$ cat src/rtl/seg_scan_driver.sv
// Time-multiplexed 8-digit common-anode 7-segment scanner with per-frame snapshot and dead-time.
// Optional build macro SEG_ZERO_BLANK_EN enables leading-zero blanking of digits 1..7.
//
// state | meaning
// ------+-------------------------------------------------------------
// IDLE  | display disabled, all digits and segments dark
// SHOW  | digit idx selected, segments decoded from the frame snapshot
// GAP   | all-off dead-time between two digits

module seg_scan_driver #(
    parameter int time_max = 100_000 - 1,
    parameter int GAP_LEN  = 16
) (
    input  logic        clk,
    input  logic        rst,
    input  logic        en,
    input  logic [31:0] display,
    input  logic [7:0]  dp,
    output logic [7:0]  led_en,
    output logic [7:0]  led_cx
);

    localparam int DW = (time_max > 0) ? $clog2(time_max + 1) : 1;
    localparam int GW = (GAP_LEN > 1) ? $clog2(GAP_LEN + 1) : 1;
    localparam logic [DW-1:0] DWELL_LAST = DW'(time_max);
    localparam logic [GW-1:0] GAP_LAST   = GW'((GAP_LEN > 0) ? GAP_LEN - 1 : 0);

    typedef enum logic [1:0] {
        IDLE = 2'd0,
        SHOW = 2'd1,
        GAP  = 2'd2
    } state_t;

    state_t        state, state_nx;
    logic [2:0]    idx, idx_nx;
    logic [DW-1:0] dwell_cnt, dwell_nx;
    logic [GW-1:0] gap_cnt, gap_nx;
    logic [31:0]   snap_disp, snap_disp_nx;
    logic [7:0]    snap_dp, snap_dp_nx;
    logic [7:0]    led_en_nx, led_cx_nx;
    logic [3:0]    nibble;

    function automatic logic [7:0] font(input logic [3:0] n);
        logic [7:0] seg;
        case (n)
            4'h0:    seg = 8'h03;
            4'h1:    seg = 8'h9F;
            4'h2:    seg = 8'h25;
            4'h3:    seg = 8'h0D;
            4'h4:    seg = 8'h99;
            4'h5:    seg = 8'h49;
            4'h6:    seg = 8'h41;
            4'h7:    seg = 8'h1F;
            4'h8:    seg = 8'h01;
            4'h9:    seg = 8'h09;
            4'hA:    seg = 8'h11;
            4'hB:    seg = 8'hC1;
            4'hC:    seg = 8'h63;
            4'hD:    seg = 8'h85;
            4'hE:    seg = 8'h61;
            default: seg = 8'h71;
        endcase
        return seg;
    endfunction

`ifdef SEG_ZERO_BLANK_EN
    // Digit i is a leading zero when it and every more-significant nibble are zero.
    function automatic logic is_blank(input logic [31:0] d, input logic [2:0] i);
        logic [31:0] upper;
        upper = d >> {i, 2'b00};
        return (i != 3'd0) && (upper == 32'd0);
    endfunction
`endif

    always_ff @(posedge clk) begin
        if (rst) begin
            state     <= IDLE;
            idx       <= 3'd0;
            dwell_cnt <= '0;
            gap_cnt   <= '0;
            snap_disp <= 32'd0;
            snap_dp   <= 8'd0;
            led_en    <= 8'hFF;
            led_cx    <= 8'hFF;
        end else begin
            state     <= state_nx;
            idx       <= idx_nx;
            dwell_cnt <= dwell_nx;
            gap_cnt   <= gap_nx;
            snap_disp <= snap_disp_nx;
            snap_dp   <= snap_dp_nx;
            led_en    <= led_en_nx;
            led_cx    <= led_cx_nx;
        end
    end

    always_comb begin
        state_nx     = state;
        idx_nx       = idx;
        dwell_nx     = dwell_cnt;
        gap_nx       = gap_cnt;
        snap_disp_nx = snap_disp;
        snap_dp_nx   = snap_dp;

        if (!en) begin
            state_nx = IDLE;
            idx_nx   = 3'd0;
            dwell_nx = '0;
            gap_nx   = '0;
        end else begin
            case (state)
                IDLE: begin
                    state_nx     = SHOW;
                    idx_nx       = 3'd0;
                    dwell_nx     = '0;
                    gap_nx       = '0;
                    snap_disp_nx = display;
                    snap_dp_nx   = dp;
                end
                SHOW: begin
                    if (dwell_cnt == DWELL_LAST) begin
                        dwell_nx = '0;
                        if (GAP_LEN > 0) begin
                            state_nx = GAP;
                            gap_nx   = '0;
                        end else begin
                            idx_nx = idx + 3'd1;
                            if (idx == 3'd7) begin
                                snap_disp_nx = display;
                                snap_dp_nx   = dp;
                            end
                        end
                    end else begin
                        dwell_nx = dwell_cnt + DW'(1);
                    end
                end
                GAP: begin
                    if (gap_cnt == GAP_LAST) begin
                        state_nx = SHOW;
                        gap_nx   = '0;
                        idx_nx   = idx + 3'd1;
                        // Wrapping back to digit 0 starts a new frame.
                        if (idx == 3'd7) begin
                            snap_disp_nx = display;
                            snap_dp_nx   = dp;
                        end
                    end else begin
                        gap_nx = gap_cnt + GW'(1);
                    end
                end
                default: begin
                    state_nx = IDLE;
                    idx_nx   = 3'd0;
                    dwell_nx = '0;
                    gap_nx   = '0;
                end
            endcase
        end
    end

    // Outputs are decoded from next-state values so the pins are registered without extra latency.
    assign nibble = snap_disp_nx[{idx_nx, 2'b00} +: 4];

    always_comb begin
        led_en_nx = 8'hFF;
        led_cx_nx = 8'hFF;
        if (state_nx == SHOW) begin
            led_en_nx = ~(8'b1 << idx_nx);
            led_cx_nx = font(nibble);
            if (snap_dp_nx[idx_nx])
                led_cx_nx[0] = 1'b0;
`ifdef SEG_ZERO_BLANK_EN
            if (is_blank(snap_disp_nx, idx_nx))
                led_cx_nx = 8'hFF;
`endif
        end
    end

endmodule

$ cat config.mk
export PLATFORM = asap7
export DESIGN_NAME = seg_scan_driver
export DESIGN_NICKNAME = d
export VERILOG_FILES = /design/src/rtl/seg_scan_driver.sv
export SDC_FILE = /design/constraint.sdc
export NUM_CORES = 1
export LEC_CHECK = 0
export BUFFER_PORTS_ARGS = -buffer_cell BUFx4_ASAP7_75t_R
export CAP_MARGIN = 20
export CELL_PAD_IN_SITES_DETAIL_PLACEMENT = 2
export CELL_PAD_IN_SITES_GLOBAL_PLACEMENT = 2
export CORE_MARGIN = 1.2
export CORE_UTILIZATION = 38
export CORNER = TC
export DETAILED_ROUTE_END_ITERATION = 8
export PLACE_DENSITY = 0.79
export SLEW_MARGIN = 20
export SYNTH_ARGS = -nofsm -noshare
export SYNTH_HDL_FRONTEND = slang
export SYNTH_SLANG_ARGS = --single-unit
$ cat constraint.sdc
# times in ps, capacitances in fF
create_clock -name clk -period 440 [get_ports clk]
set_input_delay 44 -clock clk [delete_from_list [all_inputs] [get_ports clk]]
set_output_delay 44 -clock clk [all_outputs]
set_load 2 [all_outputs]
$ cat asap7_excerpts/config.mk
# From asap7/config.mk (excerpt)
# The design's config.mk overrides what is set with ?=.
export DONT_USE_CELLS          = *x1p*_ASAP7* *xp*_ASAP7*
export DONT_USE_CELLS          += SDF* ICG*
export IO_PLACER_H             ?= M4
export IO_PLACER_V             ?= M5
export PLACE_DENSITY ?= 0.60
export MIN_ROUTING_LAYER       ?= M2
export MIN_CLK_ROUTING_LAYER   ?= M4
export MAX_ROUTING_LAYER       ?= M7
$ cat asap7_excerpts/tech.lef
# From asap7/lef/asap7_tech_1x_201209.lef (excerpt)
LAYER M2
  TYPE ROUTING ;
  DIRECTION HORIZONTAL ;
  WIDTH 0.018 ;
  PITCH 0.045 0.036 ;
END M2
LAYER M3
  TYPE ROUTING ;
  DIRECTION VERTICAL ;
  PITCH 0.036 ;
  WIDTH 0.018 ;
END M3
LAYER M4
  TYPE ROUTING ;
  DIRECTION HORIZONTAL ;
  PITCH 0.048 ;
  WIDTH 0.024 ;
END M4
LAYER M5
  TYPE ROUTING ;
  DIRECTION VERTICAL ;
  PITCH 0.048 ;
  WIDTH 0.024 ;
END M5
LAYER M6
  TYPE ROUTING ;
  DIRECTION HORIZONTAL ;
  PITCH 0.064 ;
  WIDTH 0.032 ;
END M6
LAYER M7
  TYPE ROUTING ;
  DIRECTION VERTICAL ;
  PITCH 0.064 ;
  WIDTH 0.032 ;
  TYPE ROUTING ;
  DIRECTION VERTICAL ;
END M7
# From asap7/lef/asap7sc7p5t_28_R_1x_220121a.lef (excerpt)
SITE asap7sc7p5t
  CLASS CORE ;
  SIZE 0.054 BY 0.270 ;
END asap7sc7p5t
$ cat asap7_excerpts/setRC.tcl
# From asap7/setRC.tcl (excerpt)
# kohm/um and fF/um, for estimates until the routed wires are extracted.
set_layer_rc -layer M2 -resistance 4.62311E-02 -capacitance 1.84542E-01
set_layer_rc -layer M3 -resistance 3.63251E-02 -capacitance 1.53955E-01
set_layer_rc -layer M4 -resistance 2.03083E-02 -capacitance 1.89434E-01
set_layer_rc -layer M5 -resistance 1.93005E-02 -capacitance 1.71593E-01
set_layer_rc -layer M6 -resistance 1.18619E-02 -capacitance 1.76146E-01
set_layer_rc -layer M7 -resistance 1.25311E-02 -capacitance 1.47030E-01
set_wire_rc -signal -resistance 3.23151E-02 -capacitance 1.73323E-01
set_wire_rc -clock -resistance 5.13971E-02 -capacitance 1.44549E-01
$ cat asap7_excerpts/cells.lib
/* Parts of the Liberty data used for synthesis and timing (excerpt, values as in the source). It
   holds, for a selection of cell families, the type with the most total area after synthesis (run
   1). Some cells of the worst setup path after synthesis (run 1) are included. Some of that path's
   arcs have their delay table, in full. Of an arc's conditions, only those that set its delay on
   the path are kept. Units and nominal conditions, the same in each file, are given once. Other
   cells, attributes and tables are omitted. */
/* asap7/lib/NLDM/asap7sc7p5t_AO_RVT_TT_nldm_211120.lib.gz */
library (asap7sc7p5t_AO_RVT_TT_nldm_211120) {
  delay_model : table_lookup;
  capacitive_load_unit (1,ff);
  leakage_power_unit : "1pW";
  time_unit : "1ps";
  voltage_unit : "1V";
  input_threshold_pct_fall : 50;
  input_threshold_pct_rise : 50;
  nom_temperature : 25;
  nom_voltage : 0.7;
  output_threshold_pct_fall : 50;
  output_threshold_pct_rise : 50;
  slew_lower_threshold_pct_fall : 10;
  slew_lower_threshold_pct_rise : 10;
  slew_upper_threshold_pct_fall : 90;
  slew_upper_threshold_pct_rise : 90;
  operating_conditions (PVT_0P7V_25C) {
    process : 1;
    temperature : 25;
    voltage : 0.7;
  }
  lu_table_template (delay_template_7x7_x1) {
    variable_1 : input_net_transition;
    variable_2 : total_output_net_capacitance;
  }
  cell (AO21x1_ASAP7_75t_R) {
    area : 0.08748;
    leakage_power () {
      value : 121.333;
    }
    pin (Y) {
      direction : output;
      function : "(A1 * A2) + (B)";
      timing () {
        related_pin : "B";
        timing_sense : positive_unate;
        timing_type : combinational;
        when : "(!A1 * A2)";
        cell_fall (delay_template_7x7_x1) {
          index_1 ("5, 10, 20, 40, 80, 160, 320");
          index_2 ("0.72, 1.44, 2.88, 5.76, 11.52, 23.04, 46.08");
          values ( \
            "20.81, 23.8612, 29.1279, 38.7999, 57.5879, 94.9455, 169.559", \
            "22.0584, 25.1099, 30.3734, 40.0511, 58.8442, 96.2096, 170.819", \
            "24.6174, 27.6486, 32.9208, 42.6057, 61.4042, 98.7667, 173.379", \
            "28.9417, 32.0751, 37.433, 47.1668, 65.987, 103.329, 177.942", \
            "35.149, 38.4277, 43.9538, 53.8348, 72.8262, 110.203, 184.794", \
            "44.1108, 47.6239, 53.3742, 63.4855, 82.4563, 120.003, 194.66", \
            "57.3373, 61.3034, 67.5283, 77.9373, 96.9572, 134.506, 209.271" \
          );
        }
      }
    }
    pin (A1) {
      direction : input;
      capacitance : 0.556025;
    }
    pin (A2) {
      direction : input;
      capacitance : 0.57002;
    }
    pin (B) {
      direction : input;
      capacitance : 0.570737;
    }
  }
}
/* asap7/lib/NLDM/asap7sc7p5t_INVBUF_RVT_TT_nldm_220122.lib.gz */
library (asap7sc7p5t_INVBUF_RVT_TT_nldm_211120) {
  lu_table_template (delay_template_7x7_x1) {
    variable_1 : input_net_transition;
    variable_2 : total_output_net_capacitance;
  }
  cell (BUFx3_ASAP7_75t_R) {
    area : 0.08748;
    pin (Y) {
      direction : output;
      function : "A";
      timing () {
        related_pin : "A";
        timing_sense : positive_unate;
        timing_type : combinational;
        cell_fall (delay_template_7x7_x1) {
          index_1 ("5, 10, 20, 40, 80, 160, 320");
          index_2 ("1.44, 2.88, 5.76, 11.52, 23.04, 46.08, 92.16");
          values ( \
            "16.6395, 18.8667, 22.6254, 29.2754, 41.9648, 67.0208, 116.975", \
            "18.3329, 20.5664, 24.3236, 30.9962, 43.6936, 68.7655, 118.733", \
            "22.0225, 24.2364, 27.9728, 34.4761, 47.1618, 72.2073, 122.171", \
            "28.2286, 30.5576, 34.4179, 41.1153, 53.6814, 78.6843, 128.637", \
            "36.802, 39.3076, 43.3931, 50.3196, 63.009, 88.0221, 137.98", \
            "48.5232, 51.374, 55.7983, 62.9923, 75.8811, 100.929, 150.946", \
            "64.3952, 67.6884, 72.6856, 80.5673, 93.6845, 118.575, 168.232" \
          );
        }
      }
    }
    pin (A) {
      direction : input;
      capacitance : 0.62959;
    }
  }
}
/* asap7/lib/NLDM/asap7sc7p5t_OA_RVT_TT_nldm_211120.lib.gz */
library (asap7sc7p5t_OA_RVT_TT_nldm_211120) {
  cell (OA211x2_ASAP7_75t_R) {
    area : 0.11664;
    leakage_power () {
      value : 158.446;
    }
    pin (Y) {
      direction : output;
      function : "(A1 * B * C) + (A2 * B * C)";
    }
    pin (A1) {
      direction : input;
      capacitance : 0.488092;
    }
    pin (A2) {
      direction : input;
      capacitance : 0.516908;
    }
    pin (B) {
      direction : input;
      capacitance : 0.393812;
    }
    pin (C) {
      direction : input;
      capacitance : 0.404454;
    }
  }
}
/* asap7/lib/NLDM/asap7sc7p5t_SEQ_RVT_TT_nldm_220123.lib */
library (asap7sc7p5t_SEQ_RVT_TT_nldm_220123) {
  cell (DFFHQNx1_ASAP7_75t_R) {
    area : 0.2916;
    leakage_power () {
      value : 229.737;
    }
    pin (QN) {
      direction : output;
      function : "IQN";
    }
    pin (CLK) {
      direction : input;
      capacitance : 0.474736;
    }
    pin (D) {
      direction : input;
      capacitance : 0.558822;
    }
    ff (IQN,IQNN) {
      clocked_on : "CLK";
      next_state : "!D";
    }
  }
}
/* asap7/lib/NLDM/asap7sc7p5t_SIMPLE_RVT_TT_nldm_211120.lib.gz */
library (asap7sc7p5t_SIMPLE_RVT_TT_nldm_211120) {
  lu_table_template (delay_template_7x7_x1) {
    variable_1 : input_net_transition;
    variable_2 : total_output_net_capacitance;
  }
  cell (AND2x2_ASAP7_75t_R) {
    area : 0.08748;
    leakage_power () {
      value : 149.786;
    }
    pin (Y) {
      direction : output;
      function : "(A * B)";
    }
    pin (A) {
      direction : input;
      capacitance : 0.483326;
    }
    pin (B) {
      direction : input;
      capacitance : 0.526322;
    }
  }
  cell (NOR3x2_ASAP7_75t_R) {
    area : 0.2916;
    pin (Y) {
      direction : output;
      function : "(!A * !B * !C)";
      timing () {
        related_pin : "C";
        timing_sense : negative_unate;
        timing_type : combinational;
        cell_fall (delay_template_7x7_x1) {
          index_1 ("5, 10, 20, 40, 80, 160, 320");
          index_2 ("1.44, 2.88, 5.76, 11.52, 23.04, 46.08, 92.16");
          values ( \
            "11.8622, 14.4889, 19.503, 29.214, 48.2655, 86.0604, 161.426", \
            "13.5551, 16.1817, 21.2708, 30.9229, 50.0331, 87.8399, 163.222", \
            "17.0159, 19.664, 24.6002, 34.3938, 53.3302, 91.0878, 166.477", \
            "22.9472, 26.1585, 31.8341, 41.7096, 60.5211, 98.3551, 173.866", \
            "31.1805, 35.5253, 42.9806, 55.1298, 74.9443, 112.677, 187.523", \
            "43.0006, 48.7849, 58.4451, 75.1206, 100.757, 142.079, 216.739", \
            "60.0577, 67.5496, 80.8447, 103.106, 137.938, 192.036, 275.657" \
          );
        }
      }
    }
    pin (A) {
      direction : input;
      capacitance : 2.66285;
    }
    pin (B) {
      direction : input;
      capacitance : 2.60414;
    }
    pin (C) {
      direction : input;
      capacitance : 2.40228;
    }
  }
}
======== Word-level counts from Yosys, hierarchy flattened ========
Memories as Yosys holds them, arrays and structs flattened. A register that Yosys moved wholly into a read port is not among the register bits.
Index checks and enable logic that the tools add are counted.
cells by class
  add/subtract/negate cells ............... 3
  reductions and logical operators ........ 3
  equal/unequal tests ..................... 7
  shift operators ......................... 2
  multiplexer cells ....................... 23
  magnitude comparators ................... 1
  bitwise operators ....................... 3
operators with widths
  kind                                                count
  2-to-1 mux 32 bit                                   3
  case mux 32 bit (2 select lines)                    1
  case mux 17 bit (2 select lines)                    1
  indexed part select 32 x 6 -> 4 bit                 1
  2-to-1 mux 8 bit                                    3
  adder 17 x 1 -> 17 bit, second input constant       1
  == test 17 bit, second input constant               1
  2-to-1 mux 17 bit                                   1
  case mux 8 bit (2 select lines)                     1
  2-to-1 mux 5 bit                                    2
  case mux 5 bit (2 select lines)                     1
  inverter 8 bit                                      1
  << shifter 1 x 3 -> 8 bit, first input constant     1
  2-to-1 mux 2 bit                                    3
  2-to-1 mux 3 bit                                    2
  case mux 2 bit (3 select lines)                     1
  case mux 3 bit (2 select lines)                     1
  adder 5 x 1 -> 5 bit, second input constant         1
  == test 5 x 4 -> 1 bit, second input constant       1
  == test 2 x 1 -> 1 bit, second input constant       2
  < comparator 3 x 4 -> 1 bit, second input constant  1
  OR reduction 2 bit                                  2
  adder 3 x 1 -> 3 bit, second input constant         1
  binary-select mux 1 bit (select 3 bit)              1
  other kinds (6)                                     8
storage, ports and cells
  memories kept ........................... 1
  bits in registers ....................... 83
  output and inout port bits .............. 16
  memory bits (read-only) ................. 112
  input port bits ......................... 43
  word-level logic and storage cells ...... 51
memory list
  memory            depth  width  read ports  clocked after Yosys merged registers in  wr ports  RTL line  source
  (name not given)  16     7      1           1                                        0         45        case (n)

======== Depth between registers and ports, before layout ========
Gate-level depths: netlist (run 1).
  depth after elaboration ................. 8
  mapped depth ............................ 12
  mapped depth without buffers ............ 9

======== Least setup slack after synthesis (run 1) ========
Ideal clock, no wire load.
  kind .................................... reg2reg
  start ................................... register gap_cnt[2]
  end ..................................... register led_cx[7]
  setup time .............................. 6.9 ps
  setup slack ............................. 24.4 ps
  data required time ...................... 433.1 ps
  buffers on the path ..................... 1
  arrival time ............................ 408.7 ps
  clock period less this slack ............ 415.6 ps
  cell stages (with the launch flop) ...... 11
  path through ............................ DFFHQNx1 > NOR3x2 > AND5x2 > BUFx3 > OA211x2 > AO21x1 > AO32x1 > OR4x2 > OA211x2 > AND2x2 > OR4x1
between the ends
  cells in the longest elaborated chain, start to end .. 7
  elaborated cells between the ends (all ways) .. 14
  classes of those cells .................. 2 x eq/ne; 1 x shift; 9 x mux; 1 x bitwise; 1 x reduce/logical
RTL lines
  what                                                                       RTL line  source
  from (decl)                                                                37        logic [GW-1:0] gap_cnt, gap_nx;
  from (signal assigned)                                                     89        gap_cnt <= gap_nx;
  == test 5 x 4 -> 1 bit (*)                                                 138       if (gap_cnt == GAP_LAST) begin
  parallel branches: the longest is 6 deep, another holds 2-to-1 mux 32 bit  -
  to (decl)                                                                  20        output logic [7:0] led_cx
Every way passes the cells marked *.
A chain may end at the register's enable or synchronous reset.

======== Worst setup path after layout (run 1) ========
Same ends and word-level chain as after synthesis.

======== Use of the excerpt's cells after synthesis (run 1) ========
cells by type
  cell              count  area (um^2)
  DFFHQNx1          83     24.203
  OA211x2           42     4.899
  AND2x2            40     3.499
  AO21x1            39     3.412
  BUFx3             5      0.437
  NOR3x2            1      0.292
  other types (34)  323    30.064
  all cells         533    66.806

======== Slew, load and delay along the worst setup path after synthesis (run 1) ========
Ideal clock, no wire load.
start of the path
  kind .................................... reg2reg
  clock arrival at the launching flip-flop .. 0.0 ps
arcs
  cell      arc        edge in and out  input slew (ps)  fanout  output load (fF)  cell delay (ps)  output arrival (ps)
  DFFHQNx1  CLK to QN  rise to rise     0.0              5       5.17              68.6             68.6
  NOR3x2    C to Y     rise to fall     55.9             4       2.54              29.0             97.6
  AND5x2    D to Y     fall to fall     28.7             4       2.65              37.9             135.5
  BUFx3     A to Y     fall to fall     15.1             10      5.24              25.5             161.0
  OA211x2   A2 to Y    fall to fall     16.4             1       0.57              32.4             193.3
  AO21x1    B to Y     fall to fall     12.6             3       1.96              27.7             221.0
  AO32x1    B1 to Y    fall to fall     17.8             1       0.55              31.0             252.0
  OR4x2     C to Y     fall to fall     10.8             7       4.31              54.4             306.4
  OA211x2   B to Y     fall to fall     27.6             3       2.33              45.5             351.9
  AND2x2    A to Y     fall to fall     18.6             1       0.55              23.0             374.9
  OR4x1     B to Y     fall to fall     7.2              1       0.56              33.9             408.7
end of the path
  arrival time ............................ 408.7 ps
  data required time ...................... 433.1 ps
  setup slack ............................. 24.4 ps

==> summary.md, run 1 <==
| Metric | Value |
|---|---|
| Status | `completed` |
| Area of the core | `171 um^2` |
| Worst-margin pin slew | `88.9 ps` |
| Setup_tns | `0 ps` |
| Fmax | `2320 MHz` |
| Hold Path Sink | `snap_dp[3]` |
| Setup bufs post-CTS | `0` |
| CTS Sinks | `83` |
| Num CTS Buffers | `9` |
| Non-filler cells, final | `704` |
| I/O Pins | `59` |
| Final ANT Viol Nets | `0` |
| Root buffer cell | `BUFx4` |
| DP Wirelength | `1250 um` |
| Top FF cell, synth | `DFFHQNx1` |
| Post-synth top area share | `36.2%` |
| Syn Inst Count | `533` |
| Mapped Area | `66.8 um^2` |
| Largest net degree at the start of global routing | `26` |
| Number of DRC markers in iteration 0 | `107` |
| Async set or reset register ratio after synthesis | `0%` |
| DIE HEIGHT | `15.7 um` |
| Setup violators final | `0` |
| Post-layout min period | `432 ps` |
| # diodes | `0` |
| Register area share after synthesis | `36.2%` |
| Yosys reg bits | `83` |
| Routability cong. | `0.538` |
| Clock Latency Late Sink | `65 ps` |
| Leakage | `0.0715 uW` |
| Largest area contributor in the netlist | `DFFHQNx1` |
| Mean Syn Cell Area | `0.125 um^2` |
| R2R Path End | `led_cx[7]` |
| Wire length of the first global-routing pass | `2490 um` |
| Worst Hold Path Cells | `2` |
| Final wirelength | `1590 um` |
| Power Density | `5790 nW/um^2` |
| Distinct cell type count after synthesis | `40` |
| Area contributors post-synth | `DFFHQNx1, OA211x2, AND2x2` |
| Clock-pin slew on the worst setup and hold paths | `25 ps` |
| CTS Hold Bufs | `0` |
| Vias per cell | `7.19` |
| Final-report max-slew violation count | `0` |
| Worst-path maximum fanout | `17` |
| Arr. time, crit path | `493 ps` |
| Worst min path class | `primary input to flip-flop` |
| Start of the worst register-to-register path | `gap_cnt[2]` |
| Max cap viols | `0` |
| Final Hold Viols | `0` |
| Vias in the first global route | `5050` |
| Post-Syn Nets | `576` |
| CTS tree | `done` |
| Die area | `245 um^2` |
| Final Cycle Share | `98.1%` |
| Peak supply drop | `1.33 mV` |
| Fin nets | `648` |
| Worst reg2reg path depth | `10` |
| DIE WIDTH | `15.7 um` |
| Fill cell count | `1097` |
| Critical hold path startpoint | `dp[3]` |
| Commonest cells post-synth | `DFFHQNx1, INVx1, OA211x2` |
| Number of H-tree levels | `3` |
| Startpoint types | `flip-flop` |
| PortBufs | `58` |
| Flop2flop setup slack | `8 ps` |
| # placed instances | `690` |
| Clock Path Buffers | `2` |
| DRT Pass-1 Iters | `4` |
| RSZ-0062 raised after global routing | `false` |
| Cell Rows | `48` |
| Gr ovfl total | `0` |
| CP endpoint kind | `flip-flop` |
| YS warnings | `1` |
| Clock Skew | `5.00 ps` |
| Max-slew headroom | `72.2%` |
| Routed len/inst | `2.25 um` |
| Cts repair resizes | `0` |
| Critical path class | `flip-flop to flip-flop` |
| Gr usage total | `7.96%` |
| Count leader, synth | `DFFHQNx1` |
| Share of cells above drive strength 1 | `40.8%` |
| CP Data Required Time | `502 ps` |
| Vias | `5064` |
| Syn-to-layout area delta | `16.1%` |
| DRC | `0` |
| Initial core utilization | `39.1%` |
sequential cells by signal, summed over array words and instances (netlist names):
signal / cells
led_cx: 8
snap_disp: 32
snap_dp: 8
state: 2
idx: 3
led_en: 8
dwell_cnt: 17
gap_cnt: 5
per-stage QoR:
step           setup WS, ps  power [uW]  util [%]  hold WS (ps)  instance area [um^2]
2_1_floorplan          24.4         310         -          55.7                  66.8
3_3_place_gp           18.9         331      44.6          57.8                  76.2
3_5_place_dp           13.6         332      44.6          57.9                  76.2
4_1_cts                9.18         452      45.4          13.7                  77.6
5_1_grt               0.899         463      45.4          10.6                  77.6
6_report               8.32         450      45.4          16.7                  77.6
metal layers:
metal	routed length (um)	up-vias	GRT usage (%)
M7	0	-	0
M6	0	0	0
M5	52	0	2.45
M4	90	46	1.88
M3	784	181	16.7
M2	657	2843	17.4
M1	-	1994	-
worst max-delay path by stage:
stage	cells past startpoint	startpoint	end	slack [ps]
after global placement	10	gap_cnt[2]	led_cx[7]	19
after global routing	10	gap_cnt[1]	led_cx[7]	0.9
after CTS	10	gap_cnt[2]	led_cx[7]	9
after floorplan	10	gap_cnt[2]	led_cx[7]	24
after detailed placement	10	gap_cnt[2]	led_cx[7]	14
final	10	gap_cnt[2]	led_cx[7]	8
cell families (layout without fill, tap and decap cells):
family	count (synthesis)	in the layout	share of synthesized area (%)
xor gates and xnor gates	11	11	2.64
adders and majority gates	1	1	0.196
and+or+nand+nor	198	198	27.6
DFF	83	83	36.2
buffers and inverters	91	166	7.59
AOI/OAI and AO/OA	149	149	25.8
layout by cell type (no fill, tap or decap), drive strengths merged:
master	netlist	routed
AO221	7	7
AO21	39	39
OAI21	10	10
NOR2	34	34
AND4	6	6
OA222	2	2
AO31	1	1
OA21	22	22
DFFHQN	83	83
BUF	30	103
NOR3	4	4
XNOR2	5	5
OA31	2	2
AO211	1	1
OR3	27	27
AOI22	2	2
AND5	4	4
XOR2	6	6
OA22	1	1
OA211	42	42
AOI221	1	1
AOI21	8	8
OR4	9	9
OR2	15	15
NAND2	38	38
INV	61	63
AND3	16	16
MAJ	1	1
AOI211	4	4
OAI22	2	2
AND2	40	40
AO33	2	2
AO32	2	2
AO22	1	1
OR5	5	5
where the power goes:
group / leakage, uW / total, uW / switching [uW] / internal (uW)
combinational: 0.0514 / 86.1 / 41.4 / 44.6
sequential: 0.0184 / 237 / 3.52 / 233
clock: 0.00167 / 126 / 73.7 / 52.7
critical path, cell delays in order, from the launching register on:
cell	delay, ps
DFFHQNx1	69
NOR3x2	28
AND5x2	41
BUFx6f	28
OA211x2	34
AO21x1	29
AO32x1	33
OR4x2	58
OA211x2	49
AND2x2	24
OR4x1	35
area by class of cell:
type | instances | area (um^2) | area share (%)
Tap cell | 96 | 2.80 | 3.61
Timing Repair Buffer | 91 | 8.98 | 11.6
Multi-Input combinational cell | 359 | 37.5 | 48.4
Clock buffer | 12 | 1.27 | 1.63
Inverter | 61 | 2.67 | 3.44
Clock inverter | 2 | 0.146 | 0.188
Sequential cell | 83 | 24.2 | 31.2
(Power assumes the default switching activity.)
==> run 2, diff against run 1 <==
--- a/config.mk
+++ b/config.mk
@@ -10,10 +10,12 @@
 export CELL_PAD_IN_SITES_DETAIL_PLACEMENT = 2
 export CELL_PAD_IN_SITES_GLOBAL_PLACEMENT = 2
 export CORE_MARGIN = 1.2
-export CORE_UTILIZATION = 38
+export CORE_UTILIZATION = 29
 export CORNER = TC
+export CTS_CLUSTER_DIAMETER = 10
 export DETAILED_ROUTE_END_ITERATION = 8
-export PLACE_DENSITY = 0.79
+export PLACE_DENSITY = 0.63
+export SETUP_SLACK_MARGIN = 2.0
 export SLEW_MARGIN = 20
 export SYNTH_ARGS = -nofsm -noshare
 export SYNTH_HDL_FRONTEND = slang
==> run 2 against run 1 <==
Against the previous run:
- maximum frequency rose by 1.2%
- largest power group unchanged
- clock power increased by 25%
- critical endpoint is now led_cx[4]
- largest cell class unchanged
- final cell count increased by 2.4%
- count of clock-buffer cells in the layout up 2
- non-clock buffer count increased by 1
==> summary.md, run 2 (same netlist as run 1, synthesis figures left out) <==
| Metric | Value |
|---|---|
| Startpoint types | `flip-flop` |
| Fmax | `2340 MHz (+1.2%)` |
| DRC | `0 (unchanged)` |
| Leakage | `0.0723 uW (+1.1%)` |
| Slowest stage delay, CP | `71 ps (+2 ps)` |
| CP most frequent cell | `AO221x1` |
| Area of the core | `225 um^2 (+31%)` |
| Gr ovfl total | `0 (unchanged)` |
| DIE HEIGHT | `17.6 um (+12%)` |
| M3 Use GR | `14.8% (-2.0 points)` |
| CTS tree | `done` |
| Top Registers | `snap_disp (32), dwell_cnt (17)` |
| Slowest cell on the critical path | `DFFHQNx1` |
| Area of the multi-input gates | `37.6 um^2 (+0.16%)` |
| Die area | `309 um^2 (+26%)` |
| Wire length of the first global-routing pass | `2600 um (+4.5%)` |
| Worst-path maximum fanout | `5 (-12)` |
| Share of cells above drive strength 1 | `41.2% (+0.45 points)` |
| Final Cycle Share | `96.9% (-1.2 points)` |
| GRT M4 Usage | `1.80% (-0.073 points)` |
| I/O Pins | `59 (unchanged)` |
| Number of DRC markers in iteration 0 | `95 (-11%)` |
| CP endpoint kind | `flip-flop` |
| Root buffer cell | `BUFx4` |
| Gr busiest metal | `M3` |
| Clock Path Buffers | `2 (unchanged)` |
| Status | `completed` |
| WHS | `14.1 ps (-2.61 ps)` |
| Most frequent cells in the layout | `DFFHQNx1, BUFx4, INVx1, OA211x2, AND2x2` |
| CTS Hold Bufs | `0 (unchanged)` |
| Critical path cell sequence | `OR3x1 -> OR5x1 -> AO21x1 -> AO221x1 -> OA211x2 -> OA31x2 -> OA22x2 -> AO33x2 -> AO221x1` |
| CTS Sinks | `83 (unchanged)` |
| Vias per cell | `6.88 (-4.4%)` |
| Final-report max-slew violation count | `0 (unchanged)` |
| Final ANT Viol Nets | `0 (unchanged)` |
| Gr usage total | `6.74% (-1.2 points)` |
| Clock Skew | `4.00 ps (-0.997 ps)` |
| Worst min path class | `primary input to flip-flop` |
| Clock Latency Late Sink | `66 ps (about the same)` |
| Routed len/inst | `2.34 um (+3.7%)` |
| Num CTS Buffers | `9 (unchanged)` |
| Fill cell count | `1295 (+18%)` |
| Reg area | `24.2 um^2 (unchanged)` |
| Initial core utilization | `29.8% (-9.4 points)` |
| Setup_tns | `0 ps (unchanged)` |
| M2 usage | `14.2% (-3.3 points)` |
| Finished Core Util | `35.0% (-10 points)` |
| CP Data Required Time | `504 ps (+3 ps)` |
| Max-slew headroom | `70.7% (-1.6 points)` |
| PortBufs | `58 (unchanged)` |
| Cell Rows | `55 (+15%)` |
| Largest net degree at the start of global routing | `30 (+15%)` |
| Number of H-tree levels | `3 (unchanged)` |
| Vias | `4960 (-2.1%)` |
| Clock-pin slew on the worst setup and hold paths | `27 ps (+2 ps)` |
| Arr. time, crit path | `491 ps (-2 ps)` |
| Vias in the first global route | `5038 (-0.24%)` |
| Commonest non-fill, non-tap cell in the layout | `DFFHQNx1` |
| # diodes | `0 (unchanged)` |
| Final wirelength | `1680 um (+6.2%)` |
| Setup violators final | `0 (unchanged)` |
| Final Hold Viols | `0 (unchanged)` |
| DIE WIDTH | `17.6 um (+12%)` |
| Worst-margin pin slew | `93.8 ps (+4.97 ps)` |
| Syn-to-layout area delta | `17.7%` |
| Peak supply drop | `1.44 mV (+8.3%)` |
| Post-layout min period | `427 ps (-5.11 ps)` |
| DRT Pass-1 Iters | `4 (unchanged)` |
| Max cap viols | `0 (unchanged)` |
| Routability cong. | `0.568 (+5.5%)` |
| Largest register by flop count | `snap_disp` |
| Max FFs per register | `32 (unchanged)` |
| Fin nets | `649 (+0.15%)` |
| Critical path class | `flip-flop to flip-flop` |
| DP Wirelength | `1310 um (+4.6%)` |
| Power Density | `6130 nW/um^2 (+5.8%)` |
| RSZ-0062 raised after global routing | `false` |
-- run 2: where the power goes --
part / switching [uW] / internal, uW / total (uW)
Combinational: 42.1 / 45.0 / 87.2
Sequential: 3.45 / 233 / 237
Clock: 79.9 / 77.8 / 158
Total: 125 / 356 / 482
-- run 2: worst max-delay path: cells and delay by family, from the launching register on --
kind | cells | cell delay [ps]
flip-flops | 1 | 71
AND/OR/NAND/NOR | 2 | 110
AO/OA/AOI/OAI | 7 | 243
-- run 2: worst paths after layout --
path	end	from	depth (start not counted)	slack, ps
worst max-delay path	led_cx[4]	gap_cnt[0]	9	13
worst min-delay path	snap_dp[6]	dp[6]	2	14
worst max register to register	led_cx[4]	gap_cnt[0]	9	13
worst min register to register	snap_disp[18]	snap_disp[18]	1	59
-- run 2: repair_timing --
item,in CTS,in global routing
resized for setup,0,1
setup buffers,0,1
endpoints found under the setup margin,0,2
-- run 2: layout make-up --
| class | instances | area share (%) |
|---|---|---|
| Tap cell | 110 | 4.08 |
| Inverter | 61 | 3.39 |
| Clock buffer | 14 | 2.26 |
| Timing Repair Buffer | 92 | 11.5 |
| Sequential cell | 83 | 30.8 |
| Multi-Input combinational cell | 359 | 47.8 |
| Clock inverter | 2 | 0.223 |
-- run 2: metal layers --
layer  up-vias  wire length, um
M3         159              873
M6           0                0
M5           0               48
M1        1998                -
M2        2754              694
M7           -                0
M4          49               68
-- run 2: stage by stage --
step                      power [uW]  setup slack [ps]  std cells  instance area (um^2)
after floorplan                  310              24.4        533                  66.8
after CTS                        486              12.7        720                  78.5
after global routing             497              2.21        721                  78.6
after detailed placement         333              12.6        704                  76.5
final                            482              13.4        721                  78.6
after global placement           332              19.6        704                  76.5
==> run 3, diff against run 2 <==
--- a/config.mk
+++ b/config.mk
@@ -10,12 +10,13 @@
 export CELL_PAD_IN_SITES_DETAIL_PLACEMENT = 2
 export CELL_PAD_IN_SITES_GLOBAL_PLACEMENT = 2
 export CORE_MARGIN = 1.2
-export CORE_UTILIZATION = 29
+export CORE_UTILIZATION = 38
 export CORNER = TC
+export CTS_BUF_LIST = BUFx16f_ASAP7_75t_R
 export CTS_CLUSTER_DIAMETER = 10
 export DETAILED_ROUTE_END_ITERATION = 8
-export PLACE_DENSITY = 0.63
-export SETUP_SLACK_MARGIN = 2.0
+export PLACE_DENSITY = 0.79
+export SETUP_SLACK_MARGIN = 40.0
 export SLEW_MARGIN = 20
 export SYNTH_ARGS = -nofsm -noshare
 export SYNTH_HDL_FRONTEND = slang
==> run 3 against run 2 <==
Against the previous run:
- sequential power grew 2%
- largest cell class unchanged
- final area up 6.7%
- critical path type unchanged
- count of clock-buffer cells in the layout decreased by 5
- clock power increased by 51%
- global-route usage up 2.1 points
- sequential share of layout area decreased by 1.9 points
==> summary.md, run 3 (same netlist as run 1, synthesis figures left out) <==
| Metric | Value |
|---|---|
| Status | `completed` |
| Clock-pin slew on the worst setup and hold paths | `12 ps (-16 ps)` |
| Startpoint types | `flip-flop` |
| Max cap viols | `0 (unchanged)` |
| CP most frequent cell | `AO221x1` |
| Fin nets | `683 (+5.2%)` |
| I/O Pins | `59 (unchanged)` |
| Critical path cell sequence | `OR3x1 -> OR5x1 -> AO21x2 -> AO221x1 -> OA211x2 -> OA31x2 -> OA22x2 -> AO33x2 -> AO221x1` |
| Cell Rows | `48 (-13%)` |
| Syn-to-layout area delta | `25.6%` |
| Wire length of the first global-routing pass | `2760 um (+6.0%)` |
| Gr usage total | `8.87% (+2.1 points)` |
| CP top delay family | `compound AO/OA/AOI/OAI gates` |
| Number of H-tree levels | `3 (unchanged)` |
| WHS | `37.2 ps (+23.1 ps)` |
| Die area | `245 um^2 (-21%)` |
| Leakage | `0.0816 uW (+13%)` |
| Final Hold Viols | `0 (unchanged)` |
| Worst min path class | `primary input to flip-flop` |
| DRT Pass-1 Iters | `4 (unchanged)` |
| Power Density | `6920 nW/um^2 (+13%)` |
| Flop2flop setup slack | `20 ps (+7 ps)` |
| # diodes | `0 (unchanged)` |
| PortBufs | `58 (unchanged)` |
| Max FFs per register | `32 (unchanged)` |
| Fmax | `2380 MHz (+1.6%)` |
| CP Data Required Time | `482 ps (-23 ps)` |
| Gr ovfl total | `0 (unchanged)` |
| Arr. time, crit path | `461 ps (-30 ps)` |
| Slowest cell on the critical path | `DFFHQNx2` |
| Critical path class | `flip-flop to flip-flop` |
| Most frequent cells in the layout | `DFFHQNx1, INVx1, BUFx4, BUFx3, OA211x2` |
| CP endpoint kind | `flip-flop` |
| Vias per cell | `7.17 (+4.2%)` |
| Final ANT Viol Nets | `0 (unchanged)` |
| Root buffer cell | `BUFx16f` |
| Area of the core | `171 um^2 (-24%)` |
| DRC | `0 (unchanged)` |
| Worst-path maximum fanout | `5 (unchanged)` |
| Setup_tns | `0 ps (unchanged)` |
| Clock Latency Late Sink | `49 ps (-17 ps)` |
| Num CTS Buffers | `9 (unchanged)` |
| Initial core utilization | `39.1% (+9.4 points)` |
| Final Cycle Share | `95.4% (-1.5 points)` |
| Commonest non-fill, non-tap cell in the layout | `DFFHQNx1` |
| Post-layout min period | `420 ps (-6.74 ps)` |
| Clock Skew | `4.17 ps (+0.166 ps)` |
| Worst-margin pin slew | `95.0 ps (+1.13 ps)` |
| Top Registers | `snap_disp (32), dwell_cnt (17)` |
| DP Wirelength | `1240 um (-5.0%)` |
| Final wirelength | `1790 um (+6.4%)` |
| Share of cells above drive strength 1 | `45.6% (+4.3 points)` |
| Slowest stage delay, CP | `70 ps (about the same)` |
| Routability cong. | `0.540 (-4.9%)` |
| Routed len/inst | `2.42 um (+3.5%)` |
| Peak supply drop | `2.68 mV (+85%)` |
| CTS Sinks | `83 (unchanged)` |
| Largest register by flop count | `snap_disp` |
| Clock Path Buffers | `2 (unchanged)` |
| Vias in the first global route | `5295 (+5.1%)` |
| Number of DRC markers in iteration 0 | `90 (-5.3%)` |
| Max-slew headroom | `70.3% (-0.35 points)` |
| DIE HEIGHT | `15.7 um (-11%)` |
| Setup violators final | `0 (unchanged)` |
| Largest net degree at the start of global routing | `35 (+17%)` |
| Final-report max-slew violation count | `0 (unchanged)` |
| RSZ-0062 raised after global routing | `true` |
| DIE WIDTH | `15.7 um (-11%)` |
| CTS tree | `done` |
| CP bufs+invs | `0 (unchanged)` |
| Vias | `5310 (+7.1%)` |
-- run 3: worst register-to-register path, stage delays in order (launching register included) --
cell and delay [ps]:
DFFHQNx2 70, OR3x1 42, OR5x1 60, AO21x2 37, AO221x1 29, OA211x2 35
OA31x2 39, OA22x2 34, AO33x2 38, AO221x1 30
-- run 3: what timing repair did --
action | 4_1_cts | 5_1_grt
gates resized for setup | 13 | 9
cloned | 3 | 0
hold buffers | 0 | 0
setup buffers | 26 | 11
setup endpoints to repair | 7 | 7
pin swaps | 22 | 18
endpoints found under the hold margin | 0 | 0
-- run 3: through the flow --
step / cells / setup WS [ps] / utilization (%) / cell area [um^2] / total power [uW]
finish: 741 / 20.2 / 49.2 / 83.9 / 581
global route: 741 / 11.4 / 49.2 / 83.9 / 594
CTS: 730 / 22.2 / 48.4 / 82.6 / 577
detailed placement: 685 / 13.3 / 44.5 / 76.1 / 332
global placement: 685 / 19.5 / 44.5 / 76.1 / 331
floorplan: 533 / 30.4 / - / 67.1 / 310
-- run 3: worst paths after layout --
path,start,to,cells after the start
worst min register to register,snap_disp[18],snap_disp[18],1
worst max-delay path,gap_cnt[1],led_cx[4],9
worst max register to register,gap_cnt[1],led_cx[4],9
worst min-delay path,dp[1],snap_dp[1],2
-- run 3: power breakdown --
part / total (uW) / switching, uW / internal, uW
clock: 238 / 94.0 / 144
sequential: 241 / 3.66 / 237
combinational: 102 / 46.0 / 55.7
-- run 3: final cells by class --
cell class | instances | area, um^2
fill | 1090 | 86.8
multi-input combinational | 359 | 38.2
sequential | 83 | 24.2
timing repair buffer | 126 | 12.7
clock buffer | 9 | 2.89
tap | 96 | 2.80
inverter | 61 | 2.67
clock inverter | 7 | 0.379
-- run 3: per-layer routing --
layer	GRT usage (%)	vias to the layer above	wire [um]
M5	2.72	0	56
M4	1.80	44	106
M6	0	0	0
M7	0	-	0
M2	19.6	2977	727
M1	-	2065	-
M3	18.7	224	900
